--- src/rtl/ip_hdr_patch.sv ---
// IPv4 header patcher: fills in total length, then reads the 20-byte header back
// and writes the one's-complement header checksum into bytes 10-11.
module ip_hdr_patch #(
  parameter int ADDR_WIDTH = 11,
  parameter int EXTRA_LEN  = 30
) (
  input  logic                  i_clk,
  input  logic                  i_rst_n,
  input  logic                  i_trig,
  input  logic [ADDR_WIDTH-1:0] i_data_st,
  input  logic [ADDR_WIDTH-1:0] i_next_data_st,
  output logic [4:0]            o_iph_addr,
  output logic                  o_iph_rd_en,
  input  logic [7:0]            i_iph_rdata,
  output logic [7:0]            o_iph_wdata,
  output logic                  o_iph_wr_en,
  output logic                  o_ready
);

  typedef enum logic [2:0] {
    S_IDLE, S_LEN, S_READ, S_DRAIN, S_FOLD, S_FIN, S_WRITE
  } state_t;

  state_t            state_q, state_d;
  logic              trig_prev_q, trig_prev_d;
  logic [15:0]       len_q, len_d;
  logic [17:0]       acc_q, acc_d;
  logic [7:0]        hi_q, hi_d;
  logic [15:0]       ck_q, ck_d;
  logic [1:0]        cnt_q, cnt_d;
  logic              vld_p1_q, vld_p1_d;
  logic [4:0]        raddr_p1_q, raddr_p1_d;
  logic              ready_q, ready_d;
  logic              rd_en_q, rd_en_d;
  logic              wr_en_q, wr_en_d;
  logic [4:0]        addr_q, addr_d;
  logic [7:0]        wdata_q, wdata_d;

  logic [ADDR_WIDTH-1:0] span;
  logic [15:0]           total_len;
  logic [7:0]            rbyte;
  logic [15:0]           sum;

  assign span      = i_next_data_st - i_data_st;
  assign total_len = 16'(span) + 16'(EXTRA_LEN);

  // End-around carry is folded on every add so 18 bits never overflow.
  function automatic logic [17:0] acc_add(input logic [17:0] acc, input logic [15:0] w);
    return {2'b00, acc[15:0]} + {16'd0, acc[17:16]} + {2'b00, w};
  endfunction

  function automatic logic [7:0] sub_byte(input logic [4:0] a, input logic [7:0] d,
                                          input logic [15:0] len);
    case (a)
      5'd2:        return len[15:8];
      5'd3:        return len[7:0];
      5'd10, 5'd11: return 8'h00;
      default:     return d;
    endcase
  endfunction

  always_comb begin
    state_d     = state_q;
    trig_prev_d = i_trig;
    len_d       = len_q;
    acc_d       = acc_q;
    hi_d        = hi_q;
    ck_d        = ck_q;
    cnt_d       = cnt_q;
    ready_d     = ready_q;
    rd_en_d     = 1'b0;
    wr_en_d     = 1'b0;
    addr_d      = addr_q;
    wdata_d     = wdata_q;
    vld_p1_d    = rd_en_q;
    raddr_p1_d  = addr_q;
    rbyte       = sub_byte(raddr_p1_q, i_iph_rdata, len_q);
    sum         = acc_q[15:0] + {15'd0, acc_q[16]};

    // Read data returns one cycle after its strobe; pair bytes into words.
    if (vld_p1_q) begin
      if (!raddr_p1_q[0]) hi_d = rbyte;
      else                acc_d = acc_add(acc_q, {hi_q, rbyte});
    end

    case (state_q)
      S_IDLE: begin
        if (i_trig && !trig_prev_q) begin
          ready_d = 1'b0;
          state_d = S_LEN;
        end
      end
      S_LEN: begin
        len_d   = total_len;
        acc_d   = '0;
        rd_en_d = 1'b1;
        addr_d  = 5'd0;
        state_d = S_READ;
      end
      S_READ: begin
        if (addr_q == 5'd19) begin
          addr_d  = 5'd0;
          state_d = S_DRAIN;
        end else begin
          rd_en_d = 1'b1;
          addr_d  = addr_q + 5'd1;
        end
      end
      S_DRAIN: state_d = S_FOLD;
      S_FOLD: begin
        acc_d   = {2'b00, acc_q[15:0]} + {16'd0, acc_q[17:16]};
        state_d = S_FIN;
      end
      S_FIN: begin
        ck_d    = ~sum;
        wr_en_d = 1'b1;
        addr_d  = 5'd2;
        wdata_d = len_q[15:8];
        cnt_d   = 2'd0;
        state_d = S_WRITE;
      end
      S_WRITE: begin
        cnt_d = cnt_q + 2'd1;
        case (cnt_q)
          2'd0: begin wr_en_d = 1'b1; addr_d = 5'd3;  wdata_d = len_q[7:0];  end
          2'd1: begin wr_en_d = 1'b1; addr_d = 5'd10; wdata_d = ck_q[15:8]; end
          2'd2: begin wr_en_d = 1'b1; addr_d = 5'd11; wdata_d = ck_q[7:0];  end
          default: begin
            addr_d  = 5'd0;
            wdata_d = 8'h00;
            ready_d = 1'b1;
            state_d = S_IDLE;
          end
        endcase
      end
      default: state_d = S_IDLE;
    endcase
  end

  always_ff @(posedge i_clk or negedge i_rst_n) begin
    if (!i_rst_n) begin
      state_q     <= S_IDLE;
      trig_prev_q <= 1'b0;
      len_q       <= '0;
      acc_q       <= '0;
      hi_q        <= '0;
      ck_q        <= '0;
      cnt_q       <= '0;
      vld_p1_q    <= 1'b0;
      raddr_p1_q  <= '0;
      ready_q     <= 1'b0;
      rd_en_q     <= 1'b0;
      wr_en_q     <= 1'b0;
      addr_q      <= '0;
      wdata_q     <= '0;
    end else begin
      state_q     <= state_d;
      trig_prev_q <= trig_prev_d;
      len_q       <= len_d;
      acc_q       <= acc_d;
      hi_q        <= hi_d;
      ck_q        <= ck_d;
      cnt_q       <= cnt_d;
      vld_p1_q    <= vld_p1_d;
      raddr_p1_q  <= raddr_p1_d;
      ready_q     <= ready_d;
      rd_en_q     <= rd_en_d;
      wr_en_q     <= wr_en_d;
      addr_q      <= addr_d;
      wdata_q     <= wdata_d;
    end
  end

  assign o_iph_addr  = addr_q;
  assign o_iph_rd_en = rd_en_q;
  assign o_iph_wdata = wdata_q;
  assign o_iph_wr_en = wr_en_q;
  assign o_ready     = ready_q;

endmodule

--- config.mk ---
export PLATFORM = asap7
export DESIGN_NAME = ip_hdr_patch
export DESIGN_NICKNAME = d
export VERILOG_FILES = /design/src/rtl/ip_hdr_patch.sv
export SDC_FILE = /design/constraint.sdc
export NUM_CORES = 1
export LEC_CHECK = 0
export ABC_AREA = 0
export ABC_CLOCK_PERIOD_IN_PS = 1020
export BUFFER_PORTS_ARGS = -buffer_cell BUFx2_ASAP7_75t_R
export CELL_PAD_IN_SITES_DETAIL_PLACEMENT = 0
export CELL_PAD_IN_SITES_GLOBAL_PLACEMENT = 1
export CORE_UTILIZATION = 35
export CORNER = BC
export DETAILED_ROUTE_END_ITERATION = 10
export PLACE_DENSITY = 0.62
export SLEW_MARGIN = 25
export SYNTH_ARGS = -nofsm -noshare
export SYNTH_HDL_FRONTEND = slang
export SYNTH_SLANG_ARGS = --single-unit
--- constraint.sdc ---
# times in ps, capacitances in fF
create_clock -name i_clk -period 1020 [get_ports i_clk]
set_input_delay 51 -clock i_clk [delete_from_list [all_inputs] [get_ports i_clk]]
set_output_delay 51 -clock i_clk [all_outputs]
set_load 0.5 [all_outputs]
### After elaboration in Yosys (flattened, before gate mapping)

Index checks and enable logic that the tools add are counted.
W data, S select, Z words.

| word-level totals | value |
|---|---|
| register bits after elaboration | 86 |
| latch bits | 0 |
| RAM bits | 0 |
| memory bits (read-only) | 0 |
| input bits | 33 |
| output and inout port bits | 16 |
| word-level logic and storage cells | 75 |
| memories kept | 0 |

| operators by class | value |
|---|---|
| add/subtract/negate cells | 7 |
| $mul | 0 |
| div/mod/pow operators | 0 |
| $lt $le $gt $ge | 0 |
| eq/ne operators | 16 |
| shift-type cells | 0 |
| mux-type cells | 21 |
| bitwise gates (word level) | 2 |
| reduce and logical (&&, ||, !) cells | 15 |

Operators by type and width:

| operator | count |
|---|---|
| $pmux W8 S3 | 2 |
| $mux W18 | 2 |
| $pmux W18 S2 | 1 |
| $pmux W3 S7 | 1 |
| $pmux W5 S4 | 1 |
| $add A18 B16 Y18 | 1 |
| $add A16 B2 Y17 | 1 |
| $add A16 B1 Y16 | 1 |
| $not A16 Y16 | 1 |
| $pmux W8 S2 | 1 |
| $add A11 B5 Y12 const B | 1 |
| $pmux W4 S3 | 1 |
| $sub A11 B11 Y11 | 1 |
| $eq A5 B2 Y1 const B | 2 |
| $eq A5 B4 Y1 const B | 2 |
| $eq A3 B3 Y1 const B | 3 |
| $mux W3 | 3 |
| $eq A3 B2 Y1 const B | 2 |
| $ne A2 B2 Y1 const B | 3 |
| $pmux W1 S2 | 3 |
| $reduce_and A3 Y1 | 2 |
| $reduce_bool A3 Y1 | 2 |
| $add A5 B1 Y5 const B | 1 |
| $eq A5 B5 Y1 const B | 1 |
| other kinds (17) | 22 |

### Logic depth before layout (Yosys ltp)

Gate-level depths: netlist (run 1).

| depth | value |
|---|---|
| depth in word-level cells | 7 |
| gate-level depth with buffers | 15 |
| gate-level depth less buffers | 15 |

### Worst setup path before layout (run 1)

Ideal clock, no wire load.

| timing | value |
|---|---|
| path type | input-to-reg |
| start | input i_next_data_st[0] |
| end | register len_q[9] |
| data arrival time | 350.3 ps |
| path slack | 654.9 ps |
| stages on the path | 15 |
| cells stage by stage | INVx1 > AND2x2 > FAx1 > INVx1 > FAx1 > FAx1 > MAJx2 > MAJx2 > FAx1 > FAx1 > INVx1 > AND3x1 > AND2x2 > XOR2x2 > AO21x1 |

| on the way | value |
|---|---|
| longest elaborated chain between the ends | 2 |

Ends and longest elaborated chain:

| item | RTL line | text |
|---|---|---|
| start, declared | 11 | `input logic [ADDR_WIDTH-1:0] i_next_data_st,` |
| $sub A11 B11 Y11 | 44 | `assign span = i_next_data_st - i_data_st;` |
| $add A11 B5 Y12 | 45 | `assign total_len = 16'(span) + 16'(EXTRA_LEN);` |
| end signal, assigned | 159 | `len_q <= len_d;` |
| end, declared | 26 | `logic [15:0] len_q, len_d;` |

Every way passes these cells.
A chain may end at the register's enable or synchronous reset.

### Worst setup path in the final report (run 1)

| timing | value |
|---|---|
| start | register state_q[1] |
| end | register acc_q[13] |

| on the way | value |
|---|---|
| longest elaborated chain between the ends | 3 |
| elaborated cells on any way between the ends | 6 |
| classes of those cells | eq/ne: 2; mux: 1; reduce/logical: 3 |

Ends and longest elaborated chain:

| item | RTL line | text |
|---|---|---|
| start, declared | 24 | `state_t state_q, state_d;` |
| start signal, assigned | 157 | `state_q <= state_d;` |
| $eq A3 B3 Y1 / $eq A3 B1 Y1 (equally long branches) | 86 | `case (state_q)` |
| $reduce_bool A3 Y1 (no line) | - |  |
| $reduce_and A2 Y1 (no line) | - |  |
| end signal, assigned | 145 | `acc_q <= '0;` |
| end signal, assigned | 160 | `acc_q <= acc_d;` |
| end, declared | 27 | `logic [17:0] acc_q, acc_d;` |

Parallel ways exist; a longest one is shown, timed or not.

==> impl_metrics.ini, run 1 <==
[place]
placed_cell_area_sq_um = 104
dp_cells = 935
dp.final_hpwl_um = 1770
gp_congestion = 0.594
port_buffers = 48

[synth]
syn_area_sq_um = 96.5
ys_types = 52
synth_compound_area_share_pct = 25.2
synth_comb_area_leader = compound AO/OA/AOI/OAI gates
synth_fa_ha_area_share_pct = 3.73
synth.most_common_cell = INVx1
synthSimpleGateAreaFrac_pct = 21.9
syn_inst = 719
yosys.area.top_type = DFFASRHQNx1
seq_area_frac_synth_pct = 32.2
ys_seq_elements = 82
yosysWarnings = 1
async_reset_ff_share_pct = 100
synth.area.top_cells = DFFASRHQNx1 32%, XNOR2x2 6.6%, OA21x2 5.8%
ys_top_cells_by_count = 89 x INVx1, 82 x DFFASRHQNx1, 55 x OA21x2
synth_flop_cell = DFFASRHQNx1
synthXorXnorAreaFrac_pct = 9.55
synth_top_cell_area_share_pct = 32.2
synth.avg_cell_area_sq_um = 0.134

[floorplan]
ios = 49
die_area_sq_um = 346
die_w_um = 18.6
start_util_pct = 35.3
rows = 61
core_area_sq_um = 273
die_y_um = 18.6

[global_route]
busiest_layer = M2
grt_pass1_vias = 6256
gr-usage-m2_pct = 18.8
use_m3_pct = 16.5
use_m4_pct = 2.08
grt_overflow = 0
grt_start_max_net_pins = 51
track_usage_pct = 7.99
grt_pass1_wl_um = 3450

[final_layout]
final_area_sq_um = 106
fillCellCount = 1366
layout.nets = 866
fin_util_pct = 38.8
syn_to_final_growth_pct = 9.85
drive_above_1_share_pct = 33.2
diodes = 0
stdcell_count = 951
multi_input_area_sq_um = 58.2
regArea_sq_um = 31.1

[routing]
via_count = 6945
route.final.wire_length_um = 2250
drc = 0
drt_pass1_iterations = 4
drtAntennaViolNets = 0
avgRoutedWirePerCell_um = 2.36
drtIter0Drc = 199
viasPerCell = 7.30

[setup_path]
crit_path_start_kind = register
required_ps = 1065
cp-end-kind = register
setup.worst_path.class = reg -> reg
worst-path-max-fanout = 24
cp_cell_sequence = INVx1 -> OR3x1 -> NAND2x1 -> NOR2x1 -> AO221x1 -> OA22x2
critical_path.max_stage_delay_ps = 98
crit_start = state_q[1]
critPathArrivalTime_ps = 497
cp_slowest_cell = DFFASRHQNx1
timing.rr.start = state_q[1]

[cts]
cts_buffer_depth = 2
htree_levels = 3
cts-root-buf = BUFx4
cts_buffers = 9
cts_sinks = 82
clkTransAtPathRegs_ps = 21
clk_latency_ps = 50
cts_resized = 0
cts_tree = done

[timing]
finalHoldViolations = 0
setup-tns-final_ps = 0
max_freq_mhz = 2210
tightest_slew_ps = 158
clock_skew_ps = 3.52
slew_violations = 0
period_needed_ps = 452
rsz0062_at_grt = no
maxSlewHeadroom_pct = 50.7
setup_viol = 0
fin_crit_sh_pct = 44.3

[power_and_ir_drop]
p_leak_nw = 56.4
p_total_mw = 1.16
p_per_area_nw_per_um2 = 10900
ir_drop_mv = 3.13

[outcome]
outcome = finished, final reports clean

[worst_hold_path]
worstHoldStart = i_trig
min_path_type = in -> reg

[flow_run]
cap_viol_max_count = 0
worst max-delay path: cells and delay by family, from the launching register on:
kind	cells	cell delay (ps)
AO/OA/AOI/OAI	2	57
flip-flops	1	98
buffers and inverters	1	45
AND/OR/NAND/NOR	3	237
cell usage in the layout (no fill, tap or decap), drive strengths merged, types with 18 or more instances in the layout:
master / count
OR2: 27
AO21: 45
AND2: 24
NAND2: 40
NOR2: 29
DFFASRHQN: 82
AOI21: 35
INV: 93
OR3: 32
AND3: 37
OAI21: 18
OA21: 55
TIEHI: 82
XNOR2: 44
BUF: 61
logic make-up after synthesis:
kind of cell	Yosys count
other cells	1
fa+ha+maj	23
simple gates	223
flops	82
xor+xnor	57
buf+inv	126
compound gates	207
power breakdown:
part	internal [mW]	switching, mW
Combinational	0.406	0.359
Clock	0.0351	0.0461
Sequential	0.207	0.102
Total	0.648	0.507
sequential cells by signal (all words and copies together), names as in the netlist:
name	cells
o_ready	1
o_iph_addr	5
acc_q	18
vld_p1_q	1
len_q	12
hi_q	8
o_iph_rd_en	1
o_iph_wr_en	1
ck_q	16
o_iph_wdata	8
raddr_p1_q	5
cnt_q	2
trig_prev_q	1
state_q	3
per-stage QoR:
stage / setup slack [ps] / hold slack [ps]
finish: 568 / 11.7
global route: 544 / 7.09
CTS: 568 / 7.99
detailed placement: 573 / 39.4
global placement: 579 / 39.8
floorplan: 655 / 32.6
layout make-up:
cell class / count / area share, %
multi-input combinational: 510 / 54.9
sequential: 82 / 29.3
clock buffer: 11 / 1.25
timing repair buffer: 50 / 3.45
inverter: 90 / 3.73
tie: 82 / 3.38
tap: 122 / 3.36
clock inverter: 4 / 0.564
worst paths after layout:
check                                 to  slack, ps  depth (start not counted)
max reg2reg                    acc_q[13]        568                          6
min reg2reg                      ck_q[1]         40                          1
max                            acc_q[13]        568                          6
min in group asynchronous  o_iph_addr[1]         14                          1
max in group asynchronous       acc_q[9]        907                          2
min                          trig_prev_q         12                          2
per-layer routing:
layer | vias up | wire (um)
M6 | 0 | 0
M7 | - | 0
M4 | 33 | 164
M2 | 3986 | 906
M1 | 2582 | -
M3 | 344 | 1140
M5 | 0 | 34
repair_timing:
action	4_1_cts	5_1_grt
hold buffers	1	0
setup buffers	0	0
hold endpoints to repair	1	0
Note: power is estimated with default switching activity, not from simulation.
==> run 2, diff against run 1 <==
Settings changed: ABC_AREA 0 to 1, ABC_CLOCK_PERIOD_IN_PS 1020 to 465, PLACE_DENSITY 0.62 to 0.63.
Clock period 1020 ps to 465 ps, I/O delays scaled along.
==> run 2 against run 1 <==
Cell count increased by 9.4%. Combinational power increased by 130%. Count of clock-buffer cells in the layout decreased by 1. Critical path depth increased by 8. Worst setup slack got worse by 470 ps. Largest cell class unchanged.
==> impl_metrics.ini, run 2 <==
[routing]
avgRoutedWirePerCell_um = 2.12
viasPerCell = 6.61
drtIter0Drc = 123
route.final.wire_length_um = 2210
drc = 0
drtAntennaViolNets = 0
via_count = 6873
drt_pass1_iterations = 3

[worst_hold_path]
min_path_type = in -> reg
min_to = len_q[0]
worstHoldStart = i_data_st[0]
hold_depth = 3

[timing]
setup_viol = 0
period_needed_ps = 369
tightest_slew_ps = 160
fin_crit_sh_pct = 79.4
rsz0062_at_grt = no
finalHoldViolations = 0
clock_skew_ps = 4.12
maxSlewHeadroom_pct = 49.9
hold-worst-slack_ps = 2.47
setup-tns-final_ps = 0
max_freq_mhz = 2710
slew_violations = 0

[floorplan]
die_y_um = 18.8
die_area_sq_um = 352
core_area_sq_um = 275
rows = 61
die_w_um = 18.8
start_util_pct = 35.8
ios = 49

[cts]
cts-root-buf = BUFx4
cts_sinks = 82
clkTransAtPathRegs_ps = 23
cts_tree = done
cts_setup_buffers = 0
cts_buffer_depth = 2
cts_buffers = 9
htree_levels = 3
clk_latency_ps = 51
cts_resized = 0

[final_layout]
final_common_cell = INVx1
final_cell_mix = 136 x INVx1, 112 x NOR2x1, 82 x DFFASRHQNx1, 82 x TIEHIx1, 64 x NAND2x1
top_regs = acc_q x18, ck_q x16, len_q x12
syn_to_final_growth_pct = 12.0
largest_reg_flops = 18
largest-register = acc_q
diodes = 0
layout.nets = 954
drive_above_1_share_pct = 22.5

[synth]
async_reset_ff_share_pct = 100
seq_area_frac_synth_pct = 31.6
synth_top_cell_area_share_pct = 31.6
ys_seq_elements = 82
yosysWarnings = 1
ys_top_cells_by_count = 136 x INVx1, 112 x NOR2x1, 82 x DFFASRHQNx1
synth_flop_cell = DFFASRHQNx1
syn_inst = 781
yosys.area.top_type = DFFASRHQNx1
syn_area_sq_um = 98.4
synth.most_common_cell = INVx1
ys_types = 39
synth.area.top_cells = DFFASRHQNx1 32%, NOR2x1 10%, OAI21x1 6.8%
synth.avg_cell_area_sq_um = 0.126

[global_route]
grt_overflow = 0
use_m3_pct = 15.7
grt_pass1_wl_um = 3450
grt_start_max_net_pins = 45
busiest_layer = M2
track_usage_pct = 8.02
gr-usage-m2_pct = 20.4
use_m4_pct = 1.20
grt_pass1_vias = 6362

[power_and_ir_drop]
p_clk_share_pct = 7.1
ir_drop_mv = 7.47
p_total_mw = 2.51
p_per_area_nw_per_um2 = 22800
p_seq_share_pct = 23.0
p_leak_nw = 54.5
p_switching_mw = 1.31
combinationalPowerShare_pct = 69.9
swShare_pct = 52.3
p_int_mw = 1.20

[setup_path]
r2r_cells = 14
critPathArrivalTime_ps = 405
timing.rr.start = acc_q[0]
worst-path-max-fanout = 7
required_ps = 501
r2r_slack_ps = 96
rr_endpoint = acc_q[15]
crit_path_start_kind = register
cp-end-kind = register
setup.worst_path.class = reg -> reg

[flow_run]
cap_viol_max_count = 0

[place]
dp.final_hpwl_um = 1790
port_buffers = 48
gp_congestion = 0.563

[outcome]
outcome = finished, final reports clean
-- run 2: layer usage --
layer,part of all wire (%),up-vias,wire (um)
M2,45,3926,997
M1,-,2674,-
M5,2.4,0,54
M7,0,-,0
M3,48,232,1050
M4,4.7,41,104
M6,0,0,0
-- run 2: kinds of logic (layout without fill, tap and decap cells) --
logic type,Yosys count,after routing,share of synthesized area (%)
compound gates,226,226,25.7
xor+xnor,39,39,6.37
fa+ha+maj,11,11,2.06
buf+inv,160,216,7.87
flops,82,82,31.6
other cells,1,82,0.0445
simple gates,262,262,26.4
-- run 2: area by class of cell --
cell class	instances	area [sq um]
tie cells	82	3.59
multi-input cells	538	59.5
well taps	122	3.56
clock buffers	10	1.09
clock inverters	6	0.802
fillers	1533	165
flip-flops and latches	82	31.1
repair buffers	56	4.14
inverters	144	6.42
-- run 2: repair_timing --
item | CTS | global route
endpoints found under the setup margin | 0 | 0
hold buffers | 4 | 0
endpoints found under the hold margin | 6 | 0
-- run 2: critical path: stages, from the launching register on --
cell         delay, ps
DFFASRHQNx1         56
NOR2x1              21
FAx1                36
NOR2x2              32
NAND3x2             35
OAI21x1             12
NAND2x1             21
XOR2x2              36
NOR2x1              17
AND2x2              21
NAND3x1             19
NAND2x1             10
AOI21x1             10
NAND2x1             10
AOI21x1              9
-- run 2: worst max-delay path by stage --
stage | startpoint | end | slack, ps | depth (start not counted)
finish | acc_q[0] | acc_q[15] | 96 | 14
global route | acc_q[0] | acc_q[15] | 77 | 15
CTS | acc_q[0] | acc_q[15] | 95 | 15
detailed placement | i_data_st[0] | len_q[11] | 78 | 18
global placement | i_data_st[0] | len_q[11] | 79 | 18
floorplan | i_data_st[0] | len_q[11] | 107 | 17
-- run 2: metrics by stage --
step	instances	worst slack (ps)	util (%)	cell area, sq um
2_1_floorplan	862	107	-	102
3_5_place_dp	1020	77.7	39.3	108
4_1_cts	1040	94.8	40.1	110
5_1_grt	1040	76.9	40.1	110
6_report	1040	95.6	40.1	110
3_3_place_gp	1020	78.7	39.3	108
-- run 2: power by group through the flow --
stage | logic (mW) | clock network (mW) | registers (mW)
3_5_place_dp | 1.76 | 0 | 0.587
6_report | 1.75 | 0.178 | 0.577
5_1_grt | 1.85 | 0.190 | 0.589
2_1_floorplan | 1.58 | 0 | 0.546
3_3_place_gp | 1.76 | 0 | 0.587
4_1_cts | 1.76 | 0.181 | 0.579
